$ cat config.mk
export PLATFORM = asap7
export DESIGN_NAME = inst_mem_loader_flat
export DESIGN_NICKNAME = d
export VERILOG_FILES = /design/src/rtl/inst_mem_loader_pkg.sv /design/src/rtl/inst_mem_loader_if.sv /design/src/rtl/inst_mem_loader_xor_accum.sv /design/src/rtl/inst_mem_loader.sv /design/src/flat_wrapper.sv
export SDC_FILE = /design/constraint.sdc
export NUM_CORES = 1
export LEC_CHECK = 0
export BUFFER_PORTS_ARGS = -buffer_cell BUFx2_ASAP7_75t_R
export CAP_MARGIN = 0
export CORE_MARGIN = 1.2
export CORE_UTILIZATION = 38
export CORNER = BC
export CTS_BUF_LIST = BUFx8_ASAP7_75t_R BUFx16f_ASAP7_75t_R
export DETAILED_ROUTE_END_ITERATION = 10
export SYNTH_ARGS = -nofsm -noshare
export SYNTH_HDL_FRONTEND = slang
export SYNTH_SLANG_ARGS = --single-unit
$ cat constraint.sdc
# times in ps, capacitances in fF
create_clock -name clk -period 350 [get_ports clk]
set_input_delay 52.5 -clock clk [delete_from_list [all_inputs] [get_ports clk]]
set_output_delay 52.5 -clock clk [all_outputs]
set_load 10 [all_outputs]
$ cat src/rtl/inst_mem_loader_pkg.sv
// inst_mem_loader_pkg: shared definitions for the instruction memory loader,
// the instruction memory, the program counter and the decoder.
package inst_mem_loader_pkg;

    // Default encoded instruction width
    localparam int unsigned INST_W_DEFAULT = 8;

    // Loader states
    typedef enum logic [2:0] {
        ST_IDLE  = 3'd0,
        ST_LOAD  = 3'd1,
        ST_CHECK = 3'd2,
        ST_DONE  = 3'd3,
        ST_ERROR = 3'd4
    } state_t;

    // Instruction fields: opcode in the top bits, operand below
    localparam int unsigned OPC_W   = 3;
    localparam int unsigned OPC_LSB = INST_W_DEFAULT - OPC_W;
    localparam int unsigned OPD_W   = OPC_LSB;

    localparam logic [OPC_W-1:0] OPC_NOP = 3'd0;
    localparam logic [OPC_W-1:0] OPC_LDI = 3'd1;
    localparam logic [OPC_W-1:0] OPC_ADD = 3'd2;
    localparam logic [OPC_W-1:0] OPC_SUB = 3'd3;
    localparam logic [OPC_W-1:0] OPC_JMP = 3'd4;
    localparam logic [OPC_W-1:0] OPC_JZ  = 3'd5;
    localparam logic [OPC_W-1:0] OPC_OUT = 3'd6;
    localparam logic [OPC_W-1:0] OPC_HLT = 3'd7;

    // Extract the opcode field from an encoded instruction
    function automatic logic [OPC_W-1:0] opcode_of(input logic [INST_W_DEFAULT-1:0] inst);
        return inst[OPC_LSB +: OPC_W];
    endfunction

endpackage

$ cat src/rtl/inst_mem_loader_if.sv
// inst_mem_loader_if: load request, byte stream and memory write port of the
// instruction memory loader. slave = loader side, master = source side.
interface inst_mem_loader_if
    import inst_mem_loader_pkg::*;
#(
    parameter int unsigned ADDR_W = 4,
    parameter int unsigned INST_W = INST_W_DEFAULT
) ();
    logic              start_i;
    logic [ADDR_W-1:0] last_i;
    logic              in_valid_i;
    logic [INST_W-1:0] in_data_i;
    logic              in_ready_o;
    logic              we_o;
    logic [ADDR_W-1:0] waddr_o;
    logic [INST_W-1:0] wdata_o;
    logic              run_o;
    logic              busy_o;
    logic              err_o;

    modport slave (
        input  start_i, last_i, in_valid_i, in_data_i,
        output in_ready_o, we_o, waddr_o, wdata_o, run_o, busy_o, err_o
    );

    modport master (
        output start_i, last_i, in_valid_i, in_data_i,
        input  in_ready_o, we_o, waddr_o, wdata_o, run_o, busy_o, err_o
    );
endinterface

$ cat src/rtl/inst_mem_loader_xor_accum.sv
// xor_accum: running XOR of a byte stream with synchronous clear and enable.
// Only built when INST_LOADER_CHECKSUM_EN is defined, the sole consumer.
`ifdef INST_LOADER_CHECKSUM_EN
module xor_accum #(
    parameter int unsigned W = 8
) (
    input  logic         clk,
    input  logic         rst_n,
    input  logic         clr,
    input  logic         en,
    input  logic [W-1:0] din,
    output logic [W-1:0] acc
);
    // Clear wins over accumulate
    always_ff @(posedge clk or negedge rst_n) begin
        if (!rst_n)   acc <= '0;
        else if (clr) acc <= '0;
        else if (en)  acc <= acc ^ din;
    end
endmodule
`endif

$ cat src/rtl/inst_mem_loader.sv
// inst_mem_loader: streams instruction bytes into the instruction memory at
// consecutive addresses from 0, then releases the core via run_o.
// Optional trailing XOR checksum byte: INST_LOADER_CHECKSUM_EN.
module inst_mem_loader
    import inst_mem_loader_pkg::*;
#(
    parameter int unsigned ADDR_W = 4,
    parameter int unsigned INST_W = INST_W_DEFAULT
) (
    input  logic              clk,
    input  logic              rst_n,
    inst_mem_loader_if.slave  bus
);
    state_t            state_q, state_nxt;
    logic [ADDR_W-1:0] cnt_q, last_q;
    logic              ready_q, busy_q, run_q, we_q;
    logic [ADDR_W-1:0] waddr_q;
    logic [INST_W-1:0] wdata_q;
    logic              start_ok, hs_load;

`ifdef INST_LOADER_CHECKSUM_EN
    logic [INST_W-1:0] acc;
    logic              err_q;

    xor_accum #(.W(INST_W)) u_xor_accum (
        .clk   (clk),
        .rst_n (rst_n),
        .clr   (start_ok),
        .en    (hs_load),
        .din   (bus.in_data_i),
        .acc   (acc)
    );
`endif

    // Next-state: accept start when not busy, count bytes, finish on the last
    always_comb begin
        state_nxt = state_q;
        start_ok  = 1'b0;
        hs_load   = 1'b0;
        case (state_q)
            ST_IDLE, ST_DONE: begin
                if (bus.start_i) begin
                    start_ok  = 1'b1;
                    state_nxt = ST_LOAD;
                end
            end
            ST_LOAD: begin
                if (bus.in_valid_i && ready_q) begin
                    hs_load = 1'b1;
                    // Compare before increment so last=2^ADDR_W-1 never wraps early
                    if (cnt_q == last_q) begin
`ifdef INST_LOADER_CHECKSUM_EN
                        state_nxt = ST_CHECK;
`else
                        state_nxt = ST_DONE;
`endif
                    end
                end
            end
`ifdef INST_LOADER_CHECKSUM_EN
            ST_CHECK: begin
                if (bus.in_valid_i && ready_q)
                    state_nxt = (bus.in_data_i == acc) ? ST_DONE : ST_ERROR;
            end
            ST_ERROR: begin
                if (bus.start_i) begin
                    start_ok  = 1'b1;
                    state_nxt = ST_LOAD;
                end
            end
`endif
            default: state_nxt = ST_IDLE;
        endcase
    end

    // State register plus Moore status flags registered from the next state
    always_ff @(posedge clk or negedge rst_n) begin
        if (!rst_n) begin
            state_q <= ST_IDLE;
            ready_q <= 1'b0;
            busy_q  <= 1'b0;
            run_q   <= 1'b0;
`ifdef INST_LOADER_CHECKSUM_EN
            err_q   <= 1'b0;
`endif
        end else begin
            state_q <= state_nxt;
            ready_q <= (state_nxt == ST_LOAD) || (state_nxt == ST_CHECK);
            busy_q  <= (state_nxt == ST_LOAD) || (state_nxt == ST_CHECK);
            run_q   <= (state_nxt == ST_DONE);
`ifdef INST_LOADER_CHECKSUM_EN
            err_q   <= (state_nxt == ST_ERROR);
`endif
        end
    end

    // Address counter and latched last address
    always_ff @(posedge clk or negedge rst_n) begin
        if (!rst_n) begin
            cnt_q  <= '0;
            last_q <= '0;
        end else if (start_ok) begin
            cnt_q  <= '0;
            last_q <= bus.last_i;
        end else if (hs_load) begin
            cnt_q  <= cnt_q + ADDR_W'(1);
        end
    end

    // Registered write port: one-cycle pulse, address/data held between writes
    always_ff @(posedge clk or negedge rst_n) begin
        if (!rst_n) begin
            we_q    <= 1'b0;
            waddr_q <= '0;
            wdata_q <= '0;
        end else begin
            we_q <= hs_load;
            if (hs_load) begin
                waddr_q <= cnt_q;
                wdata_q <= bus.in_data_i;
            end
        end
    end

    assign bus.in_ready_o = ready_q;
    assign bus.busy_o     = busy_q;
    assign bus.run_o      = run_q;
    assign bus.we_o       = we_q;
    assign bus.waddr_o    = waddr_q;
    assign bus.wdata_o    = wdata_q;
`ifdef INST_LOADER_CHECKSUM_EN
    assign bus.err_o      = err_q;
`else
    assign bus.err_o      = 1'b0;
`endif

endmodule
$ cat src/flat_wrapper.sv
// flat-port wrapper written by rule: the top's interface ports become plain ports
module inst_mem_loader_flat import inst_mem_loader_pkg::*;
#(
    parameter int unsigned ADDR_W = 4,
    parameter int unsigned INST_W = INST_W_DEFAULT
)
  (clk, rst_n, bus_start_i, bus_last_i, bus_in_valid_i, bus_in_data_i, bus_in_ready_o, bus_we_o, bus_waddr_o, bus_wdata_o, bus_run_o, bus_busy_o, bus_err_o);
  inst_mem_loader_if #(.ADDR_W(ADDR_W), .INST_W(INST_W)) bus_i ();
  input  logic clk;
  input  logic rst_n;
  input wire logic [$bits(bus_i.start_i)-1:0] bus_start_i;
  input wire logic [$bits(bus_i.last_i)-1:0] bus_last_i;
  input wire logic [$bits(bus_i.in_valid_i)-1:0] bus_in_valid_i;
  input wire logic [$bits(bus_i.in_data_i)-1:0] bus_in_data_i;
  output wire logic [$bits(bus_i.in_ready_o)-1:0] bus_in_ready_o;
  output wire logic [$bits(bus_i.we_o)-1:0] bus_we_o;
  output wire logic [$bits(bus_i.waddr_o)-1:0] bus_waddr_o;
  output wire logic [$bits(bus_i.wdata_o)-1:0] bus_wdata_o;
  output wire logic [$bits(bus_i.run_o)-1:0] bus_run_o;
  output wire logic [$bits(bus_i.busy_o)-1:0] bus_busy_o;
  output wire logic [$bits(bus_i.err_o)-1:0] bus_err_o;
  assign bus_i.start_i = bus_start_i;
  assign bus_i.last_i = bus_last_i;
  assign bus_i.in_valid_i = bus_in_valid_i;
  assign bus_i.in_data_i = bus_in_data_i;
  assign bus_in_ready_o = bus_i.in_ready_o;
  assign bus_we_o = bus_i.we_o;
  assign bus_waddr_o = bus_i.waddr_o;
  assign bus_wdata_o = bus_i.wdata_o;
  assign bus_run_o = bus_i.run_o;
  assign bus_busy_o = bus_i.busy_o;
  assign bus_err_o = bus_i.err_o;
  inst_mem_loader #(.ADDR_W(ADDR_W), .INST_W(INST_W)) u_core (.clk(clk), .rst_n(rst_n), .bus(bus_i));
endmodule
==> results by group, run 1 <==
Outcome
  – Status: finished, final reports clean

Clock network
  – Setup bufs post-CTS: 0
  – Clk Latency, worst-skew pair: 35 ps
  – TritonCTS clock tree: done
  – Cts repair resizes: 0
  – CTS Sinks: 24
  – Post-CTS Hold Buffers: 0
  – H-tree levels: 1
  – Clk slew on worst S/H paths: 13 ps
  – Root Buffer: BUFx8
  – CTS buffer count: 3
  – Clk buf depth: 2

Drt
  – Wl on M2: 103 um
  – WL M3: 125 um
  – DR iter-0 viols: 12
  – Antenna Nets Post-Route: 0
  – Routed wire per std cell: 1.316 um
  – WL M4: 18 um
  – Drt first pass iters: 2
  – DRC viols: 0
  – DR vias/cell: 5.141
  – Via Count: 1059
  – WL final: 271 um

Synth
  – Synth Instances: 107
  – Unique masters post-synth: 26
  – Dominant cells by area after synthesis: DFFASRHQNx1 (55%), INVx1 (5.0%), AO21x2 (5.0%), XNOR2x2 (4.9%), AND2x2 (4.8%)
  – #FFs+latches synth: 24
  – Cell accounting for the most synthesized area: DFFASRHQNx1
  – Post-synthesis sequential area ratio: 55.27%
  – Top cell type's share of synthesized area: 55.27%
  – Mapped Area: 16.46 sq um
  – Mean Syn Cell Area: 0.1538 sq um
  – Yosys warnings: 1

Placement
  – Placed cell area: 20.54 sq um
  – I/O Buffers: 31
  – Pre-CTS setup slack: 151.5 ps
  – Hpwl dp: 213.7 um
  – Gpl congestion: 0.5083
  – Placed insts: 202

GRT
  – Largest net degree at the start of global routing: 25
  – Tot GR Track Use: 4.528%
  – First-pass GRT wire length: 465 um
  – Gr ovfl total: 0
  – Number of global-route vias before repair: 1060

Timing
  – Setup TNS: 0 ps
  – Min cycle time layout: 198.4 ps
  – Final worst slack: 151.6 ps
  – Final period util: 56.70%
  – Max Freq: 5039 MHz
  – RSZ-0062 raised after global routing: false
  – Worst-margin pin slew: 79.95 ps
  – Clock skew: 1.658 ps
  – Final Hold Fails: 0
  – Fin. max-slew vios: 0
  – Relative slew slack: 75.02%
  – Endpoints failing setup: 0

Finish
  – Design Area, Final: 21.14 sq um
  – Core Util, Final: 52.10%
  – Nets: 177
  – Share of layout cells above drive strength 1: 42.50%
  – Most frequent cells in the layout: BUFx2 (31), DFFASRHQNx1 (24), TIEHIx1 (24)
  – Non-filler cells in the finished layout: 206
  – Antenna diodes: 0
  – Layout area overhead: 28.43%
  – Commonest non-fill, non-tap cell in the layout: BUFx2

Die
  – DIE HEIGHT: 8.981 um
  – Die width: 8.981 um
  – # rows: 23
  – Starting Density: 40.57%
  – Die area: 80.66 sq um
  – I/O pins: 33
  – Placeable Area: 40.58 sq um

Power and ir drop
  – Peak VDD IR: 8207 uV
  – Lkg Pwr: 9.715 nW
  – Power per cell area: 31960 nW/um^2

Critical path
  – Critical path arrival: 220 ps
  – Critical-path maximum fanout: 21
  – RR Endpoint: u_core.cnt_q[0]
  – Worst setup SP type: register
  – Critical path origin: u_core.bus.run_o
  – Crit end category: register
  – Crit path largest cell delay: 54 ps
  – R2R Setup Slk: 152 ps
  – Data required time of the worst path: 372 ps
  – RR Startpoint: u_core.bus.run_o
  – Cells along the critical path: INVx4 -> OR4x2 -> INVx4 -> AND2x4 -> OA21x2
  – Slowest-stage cell, CP: DFFASRHQNx1
  – Worst reg-to-reg path cell count: 5
  – CP Capture Point: u_core.cnt_q[0]
  – Type of the worst setup path: register to register
  – CP most frequent cell: INVx4

Hold path
  – Hold Crit Class: input pin to asynchronous set/reset pin

Job
  – MaxCap Viol Count: 0
[synthesized netlist by cell type]
cell / number
OAI21x1: 1
AO21x1: 6
TIELOx1: 1
AND2x4: 1
AOI21x1: 2
BUFx6f: 2
TIEHIx1: 1
OA211x2: 1
DFFASRHQNx1: 24
AND4x1: 1
INVx1: 19
AOI211x1: 1
NAND2x1: 3
MAJx2: 1
OA21x2: 5
BUFx3: 1
INVx4: 2
XNOR2x2: 5
AND3x1: 1
BUFx2: 2
OR3x1: 2
AO21x2: 8
AND2x2: 9
AO32x1: 1
NOR2x1: 6
OR4x2: 1
[worst max-delay path, delay by kind of cell, from the launching register on]
family / cells / cell delay (ps)
AO/OA/AOI/OAI: 1 / 15
buffers and inverters: 2 / 35
flip-flops: 1 / 54
AND/OR/NAND/NOR: 2 / 73
[per-stage QoR]
| step | total power, mW | hold slack [ps] |
|---|---|---|
| floorplan | 0.5605 | 35.60 |
| detailed placement | 0.6078 | 40.39 |
| global route | 0.6998 | 29.22 |
| global placement | 0.6042 | 40.50 |
| CTS | 0.6811 | 29.38 |
| finish | 0.6758 | 27.15 |
[routing by layer]
metal	share of wire [%]	GRT usage [%]
M4	6.6	1.773
M7	0	0
M3	46	8.764
M5	8.9	2.662
M2	38	9.091
M6	0	0
[sequential cells by signal, indices dropped and copies added (netlist names)]
register / count
u_core.bus.we_o: 1
u_core.bus.waddr_o: 4
u_core.last_q: 4
u_core.cnt_q: 4
u_core.state_q: 1
u_core.bus.run_o: 1
u_core.bus.wdata_o: 8
u_core.bus.in_ready_o: 1
[where the power goes]
part / internal (mW) / switching, mW / leakage [nW]
Clock: 0.0405 / 0.0337 / 0.506
Combinational: 0.151 / 0.230 / 6.38
Sequential: 0.181 / 0.0384 / 2.83
Total: 0.373 / 0.302 / 9.71
[kinds of logic after synthesis]
kind of cell,share of synthesized area [%]
AO/OA/AOI/OAI,15.85
buffers and inverters,9.300
flip-flops,55.27
adder cells (fa/ha/maj),0.7972
XOR/XNOR,4.872
AND/OR/NAND/NOR,13.37
other,0.5314
[worst min path at each step]
stage                                     start                     to  depth (start not counted)
after floorplan                           rst_n  u_core.bus.in_ready_o                          0
after global placement    u_core.bus.waddr_o[0]  u_core.bus.waddr_o[0]                          1
after detailed placement  u_core.bus.waddr_o[0]  u_core.bus.waddr_o[0]                          1
after CTS                                 rst_n  u_core.bus.waddr_o[3]                          1
after global routing              bus_last_i[2]       u_core.last_q[2]                          2
final                                     rst_n  u_core.bus.waddr_o[3]                          1
[cell type report]
type	instances	area (sq um)
fill	225	19.44
clock buffer	3	0.5249
inverter	21	1.006
clock inverter	1	0.07290
timing repair buffer	31	2.260
multi-input combinational	55	5.745
tap	46	1.341
tie	25	1.094
sequential	24	9.098
Power figures use the tool's default switching activity.
==> inputs of run 2 (changes only) <==
==> constraint.sdc (replaced) <==
# times in ps, capacitances in fF
create_clock -name clk -period 175 [get_ports clk]
set_input_delay 26.25 -clock clk [delete_from_list [all_inputs] [get_ports clk]]
set_output_delay 26.25 -clock clk [all_outputs]
set_load 10 [all_outputs]
==> run 2 against run 1 <==
  * Wire length rose by 5.5%
  * Non-clock buffer count rose by 1
  * Maximum frequency rose by 18%
  * Combinational power rose by 100%
  * First-iteration DRC count rose by 67%
  * Setup slack got worse by 140 ps
  * Sequential share of layout area fell by 0.38 points
  * Cell count rose by 0.49%
  * Clock power rose by 130%
  * Total power rose by 100%
  * Sequential power rose by 100%
==> results by group, run 2 (synthesis gave the netlist of run 1 again) <==
Timing
  – Worst-margin pin slew: 77.92 ps (was 79.95 ps)
  – Endpoints failing setup: 0 (unchanged)
  – Relative slew slack: 75.65% (was 75.02%)
  – Clock skew: 1.382 ps (was 1.658 ps)
  – Final period util: 96.14% (was 56.70%)
  – Final worst slack: 6.760 ps (was 151.6 ps)
  – Fin. max-slew vios: 0 (unchanged)
  – Max Freq: 5944 MHz (was 5039 MHz)
  – Min cycle time layout: 168.2 ps (was 198.4 ps)
  – RSZ-0062 raised after global routing: false (unchanged)
  – Final Hold Fails: 0 (unchanged)

Critical path
  – Worst reg-to-reg path cell count: 5 (unchanged)
  – RR Startpoint: u_core.bus.run_o (unchanged)
  – Path length in cells of the critical path: 5 (unchanged)
  – Type of the worst setup path: register to register (unchanged)
  – R2R Setup Slk: 7 ps (was 152 ps)
  – Data required time of the worst path: 196 ps (was 372 ps)
  – RR Endpoint: u_core.cnt_q[3] (was u_core.cnt_q[0])
  – Crit path largest cell delay: 54 ps (about the same)
  – Slowest-stage cell, CP: DFFASRHQNx1 (unchanged)
  – Cells along the critical path: INVx4 -> OR4x2 -> BUFx3 -> OAI21x1 -> AND3x1 (was INVx4 -> OR4x2 -> INVx4 -> AND2x4 -> OA21x2)
  – Critical path arrival: 189 ps (was 220 ps)
  – Crit end category: register (unchanged)
  – Critical-path maximum fanout: 13 (was 21)
  – CP top delay family: simple AND/OR/NAND/NOR gates (unchanged)
  – Worst setup SP type: register (unchanged)
  – Buf/Inv on CP: 2 (unchanged)

Die
  – Placeable Area: 40.58 sq um (unchanged)
  – I/O pins: 33 (unchanged)
  – Die width: 8.981 um (unchanged)
  – Starting Density: 40.57% (unchanged)
  – DIE HEIGHT: 8.981 um (unchanged)
  – # rows: 23 (unchanged)
  – Die area: 80.66 sq um (unchanged)

Clock network
  – Clk Latency, worst-skew pair: 34 ps (was 35 ps)
  – H-tree levels: 1 (unchanged)
  – Cts repair resizes: 0 (unchanged)
  – Clk buf depth: 2 (unchanged)
  – Root Buffer: BUFx8 (unchanged)
  – Clk slew on worst S/H paths: 13 ps (about the same)
  – Setup bufs post-CTS: 0 (unchanged)
  – CTS buffer count: 3 (unchanged)
  – TritonCTS clock tree: done (unchanged)
  – CTS Sinks: 24 (unchanged)
  – Post-CTS Hold Buffers: 0 (unchanged)

Power and ir drop
  – Peak VDD IR: 15540 uV (was 8207 uV)
  – Clk network pwr share: 12.1% (was 11.0%)
  – Power per cell area: 64580 nW/um^2 (was 31960 nW/um^2)
  – Seq pwr share: 32.0% (was 32.5%)
  – NetSw: 603.4 uW (was 302.5 uW)
  – Gate power share: 55.9% (was 56.5%)
  – Int Pwr: 774.2 uW (was 373.3 uW)
  – Lkg Pwr: 9.888 nW (was 9.715 nW)
  – Sw Ratio: 43.80% (was 44.76%)

Drt
  – DRC viols: 0 (unchanged)
  – DR iter-0 viols: 20 (was 12)
  – DR vias/cell: 5.184 (was 5.141)
  – WL final: 286 um (was 271 um)
  – Antenna Nets Post-Route: 0 (unchanged)
  – Via Count: 1073 (was 1059)
  – Drt first pass iters: 2 (unchanged)
  – Routed wire per std cell: 1.382 um (was 1.316 um)

Finish
  – Layout area overhead: 29.58% (was 28.43%)
  – Nets: 178 (was 177)
  – Design Area, Final: 21.33 sq um (was 21.14 sq um)
  – Antenna diodes: 0 (unchanged)
  – Non-filler cells in the finished layout: 207 (was 206)
  – Most frequent cells in the layout: BUFx2 (31), DFFASRHQNx1 (24), TIEHIx1 (24) (unchanged)
  – Core Util, Final: 52.57% (was 52.10%)
  – Share of layout cells above drive strength 1: 42.86% (was 42.50%)
  – Largest register FFs: 8 (unchanged)
  – Commonest non-fill, non-tap cell in the layout: BUFx2 (unchanged)

GRT
  – Tot GR Track Use: 4.604% (was 4.528%)
  – Number of global-route vias before repair: 1019 (was 1060)
  – First-pass GRT wire length: 466 um (was 465 um)
  – Gr ovfl total: 0 (unchanged)
  – Largest net degree at the start of global routing: 25 (unchanged)

Placement
  – Placed cell area: 20.63 sq um (was 20.54 sq um)
  – Pre-CTS setup slack: 9.018 ps (was 151.5 ps)
  – Placed insts: 203 (was 202)
  – Hpwl dp: 219.9 um (was 213.7 um)
  – Gpl congestion: 0.4973 (was 0.5083)
  – I/O Buffers: 31 (unchanged)

Job
  – MaxCap Viol Count: 0 (unchanged)

Hold path
  – Hold Crit Class: input pin to asynchronous set/reset pin (unchanged)

Outcome
  – Status: finished, final reports clean (unchanged)
run 2: cell count changes in the layout (fill, tap and decap cells not counted), sizes merged:
cell / delta
BUF: +2
INV: -1
run 2: final cells by class:
class	count	area, sq um
tie	25	1.094
tap	46	1.341
multi-input combinational	55	5.745
clock buffer	4	0.6998
timing repair buffer	32	2.347
inverter	21	1.006
fill	215	19.25
sequential	24	9.098
run 2: layer usage:
metal  share of wire, %  track usage (%)  wire, um
M7                    0                0         0
M6                    0                0         0
M5                  8.0            2.390        23
M4                  8.0            1.825        23
M3                   47            9.404       133
M2                   37            8.933       105
run 2: worst max path at each step:
stage | slack, ps | start | to
after floorplan | -3 | u_core.bus.run_o | u_core.cnt_q[0]
after global placement | 10 | u_core.bus.run_o | u_core.cnt_q[1]
after detailed placement | 9 | u_core.bus.run_o | u_core.cnt_q[1]
after CTS | 8 | u_core.bus.run_o | u_core.cnt_q[1]
after global routing | 2 | u_core.bus.run_o | u_core.cnt_q[1]
final | 7 | u_core.bus.run_o | u_core.cnt_q[3]
run 2: power by group through the flow:
stage / Combinational (mW) / Sequential (mW) / Clock (mW)
final: 0.770 / 0.440 / 0.167
after floorplan: 0.683 / 0.438 / 0
after global routing: 0.802 / 0.448 / 0.177
after detailed placement: 0.775 / 0.447 / 0
after global placement: 0.769 / 0.446 / 0
after CTS: 0.777 / 0.442 / 0.171
run 2: through the flow:
| step | power, mW | TNS, ps | hold slack (ps) |
|---|---|---|---|
| after floorplan | 1.121 | -2.781 | 9.347 |
| after global placement | 1.215 | 0 | 39.45 |
| after detailed placement | 1.223 | 0 | 39.37 |
| after CTS | 1.390 | 0 | 2.762 |
| after global routing | 1.427 | 0 | 2.797 |
| final | 1.378 | 0 | 2.264 |
==> inputs of run 3 (changes only) <==
--- a/config.mk
+++ b/config.mk
@@ -12,6 +12,7 @@
 export CORNER = BC
 export CTS_BUF_LIST = BUFx8_ASAP7_75t_R BUFx16f_ASAP7_75t_R
 export DETAILED_ROUTE_END_ITERATION = 10
+export PLACE_DENSITY = 0.61
 export SYNTH_ARGS = -nofsm -noshare
 export SYNTH_HDL_FRONTEND = slang
 export SYNTH_SLANG_ARGS = --single-unit
==> run 3 against run 2 <==
  * Setup slack worse by 1.3 ps
  * Die area unchanged
  * Clock skew down 0.26 ps
  * Cell area unchanged
  * Count of clock-buffer cells in the layout unchanged
  * Clock power about the same
  * Sequential power about the same
  * Maximum frequency down 0.77%
  * Utilization unchanged
  * Non-clock buffer count unchanged
  * Cell count unchanged
  * Critical path depth unchanged
  * Largest cell class unchanged
  * Highest routed layer unchanged
==> results by group, run 3 (synthesis gave the netlist of run 1 again) <==
Die
  – Placeable Area: 40.58 sq um (unchanged)
  – I/O pins: 33 (unchanged)
  – Starting Density: 40.57% (unchanged)
  – Die area: 80.66 sq um (unchanged)
  – DIE HEIGHT: 8.981 um (unchanged)
  – Die width: 8.981 um (unchanged)
  – # rows: 23 (unchanged)

Timing
  – Fin. max-slew vios: 0 (unchanged)
  – Final period util: 96.88% (was 96.14%)
  – Endpoints failing setup: 0 (unchanged)
  – Final Hold Fails: 0 (unchanged)
  – Setup TNS: 0 ps (unchanged)
  – Final hold slack: 1.443 ps (was 2.264 ps)
  – Min cycle time layout: 169.5 ps (was 168.2 ps)
  – Worst-margin pin slew: 77.28 ps (was 77.92 ps)
  – Relative slew slack: 75.85% (was 75.65%)
  – Clock skew: 1.123 ps (was 1.382 ps)
  – RSZ-0062 raised after global routing: false (unchanged)
  – Max Freq: 5898 MHz (was 5944 MHz)

Drt
  – Routed wire per std cell: 1.357 um (was 1.382 um)
  – DRC viols: 0 (unchanged)
  – WL M3: 131 um (was 133 um)
  – DR iter-0 viols: 15 (was 20)
  – Wl on M2: 106 um (was 105 um)
  – Drt first pass iters: 2 (unchanged)
  – WL final: 281 um (was 286 um)
  – Via Count: 1030 (was 1073)
  – WL M4: 16 um (was 23 um)
  – Antenna Nets Post-Route: 0 (unchanged)
  – DR vias/cell: 4.976 (was 5.184)

Critical path
  – Data required time of the worst path: 196 ps (about the same)
  – Critical-path maximum fanout: 13 (unchanged)
  – Type of the worst setup path: register to register (unchanged)
  – CP top delay family: flip-flops (was simple AND/OR/NAND/NOR gates)
  – Crit end category: register (unchanged)
  – Cells along the critical path: INVx4 -> OR4x2 -> BUFx3 -> OAI21x1 -> AND3x1 (unchanged)
  – Crit path largest cell delay: 54 ps (about the same)
  – Worst setup SP type: register (unchanged)
  – R2R Setup Slk: 5 ps (was 7 ps)
  – Slowest-stage cell, CP: DFFASRHQNx1 (unchanged)
  – RR Endpoint: u_core.cnt_q[3] (unchanged)
  – Critical path arrival: 191 ps (was 189 ps)
  – Worst reg-to-reg path cell count: 5 (unchanged)
  – Buf/Inv on CP: 2 (unchanged)
  – RR Startpoint: u_core.bus.run_o (unchanged)

GRT
  – Largest net degree at the start of global routing: 25 (unchanged)
  – Gr ovfl total: 0 (unchanged)
  – Number of global-route vias before repair: 1114 (was 1019)
  – Tot GR Track Use: 4.615% (was 4.604%)
  – First-pass GRT wire length: 473 um (was 466 um)

Finish
  – Commonest non-fill, non-tap cell in the layout: BUFx2 (unchanged)
  – Design Area, Final: 21.33 sq um (unchanged)
  – Layout area overhead: 29.58% (unchanged)
  – Most frequent cells in the layout: BUFx2 (31), DFFASRHQNx1 (24), TIEHIx1 (24) (unchanged)
  – Largest register FFs: 8 (unchanged)
  – Nets: 178 (unchanged)
  – Share of layout cells above drive strength 1: 42.86% (unchanged)
  – Antenna diodes: 0 (unchanged)
  – Filler cell count in the final layout: 219 (was 215)

Job
  – MaxCap Viol Count: 0 (unchanged)

Clock network
  – H-tree levels: 1 (unchanged)
  – CTS buffer count: 3 (unchanged)
  – Setup bufs post-CTS: 0 (unchanged)
  – Clk Latency, worst-skew pair: 34 ps (about the same)
  – TritonCTS clock tree: done (unchanged)
  – Clk buf depth: 2 (unchanged)
  – Cts repair resizes: 0 (unchanged)
  – CTS Sinks: 24 (unchanged)
  – Clk slew on worst S/H paths: 13 ps (about the same)
  – Root Buffer: BUFx8 (unchanged)
  – Post-CTS Hold Buffers: 0 (unchanged)

Power and ir drop
  – NetSw: 606.3 uW (was 603.4 uW)
  – Peak VDD IR: 15300 uV (was 15540 uV)
  – Gate power share: 55.8% (was 55.9%)
  – Total Power: 1.381 mW (was 1.378 mW)
  – Int Pwr: 774.2 uW (about the same)
  – Clk network pwr share: 12.2% (was 12.1%)
  – Power per cell area: 64720 nW/um^2 (was 64580 nW/um^2)
  – Sw Ratio: 43.92% (was 43.80%)
  – Lkg Pwr: 9.888 nW (unchanged)
  – Seq pwr share: 32.0% (about the same)

Placement
  – I/O Buffers: 31 (unchanged)
  – Placed cell area: 20.63 sq um (unchanged)
  – Hpwl dp: 216.7 um (was 219.9 um)
  – Gpl congestion: 0.4950 (was 0.4973)

Outcome
  – Status: finished, final reports clean (unchanged)

Hold path
  – Hold Crit Class: input pin to asynchronous set/reset pin (unchanged)
## run 3: cell counts in the layout (fill, tap and decap cells not counted)
Identical to the previous run, type by type.
## run 3: how the worst max path moves through the flow
stage	start	endpoint	slack, ps	depth (start not counted)
floorplan	u_core.bus.run_o	u_core.cnt_q[0]	-3	6
global placement	u_core.bus.run_o	u_core.cnt_q[1]	10	5
detailed placement	u_core.bus.run_o	u_core.cnt_q[1]	8	5
CTS	u_core.bus.run_o	u_core.cnt_q[3]	6	5
global route	u_core.bus.run_o	u_core.cnt_q[0]	1	5
finish	u_core.bus.run_o	u_core.cnt_q[3]	5	5
## run 3: area by class of cell
| cell class | instances | area [sq um] | area share (%) |
|---|---|---|---|
| repair buffers | 32 | 2.347 | 11.00 |
| inverters | 21 | 1.006 | 4.716 |
| flip-flops and latches | 24 | 9.098 | 42.65 |
| well taps | 46 | 1.341 | 6.288 |
| tie cells | 25 | 1.094 | 5.126 |
| clock buffers | 4 | 0.6998 | 3.281 |
| multi-input cells | 55 | 5.745 | 26.93 |
## run 3: power by group through the flow
stage,sequential [mW],combinational [mW],clock (mW)
2_1_floorplan,0.438,0.683,0
3_3_place_gp,0.446,0.768,0
3_5_place_dp,0.448,0.776,0
4_1_cts,0.443,0.778,0.170
5_1_grt,0.449,0.802,0.176
6_report,0.442,0.771,0.168
## run 3: worst register-to-register path, delay by kind of cell, from the launching register on
kind	cells	stage delay [ps]
flip-flops	1	54
buffers and inverters	2	34
AO/OA/AOI/OAI	1	14
AND/OR/NAND/NOR	2	54
## run 3: metrics by stage
| stage | instances | util (%) | worst slack [ps] |
|---|---|---|---|
| final | 207 | 52.57 | 5.457 |
| after global routing | 207 | 52.57 | 1.250 |
| after CTS | 207 | 52.57 | 6.234 |
| after detailed placement | 203 | 50.84 | 7.922 |
| after global placement | 203 | 50.84 | 9.924 |
| after floorplan | 130 | - | -2.781 |
## run 3: routing by layer
layer	share of wire (%)	GRT usage, %
M2	38	9.421
M3	47	9.044
M4	5.7	1.303
M5	9.3	2.933
M6	0	0
M7	0	0
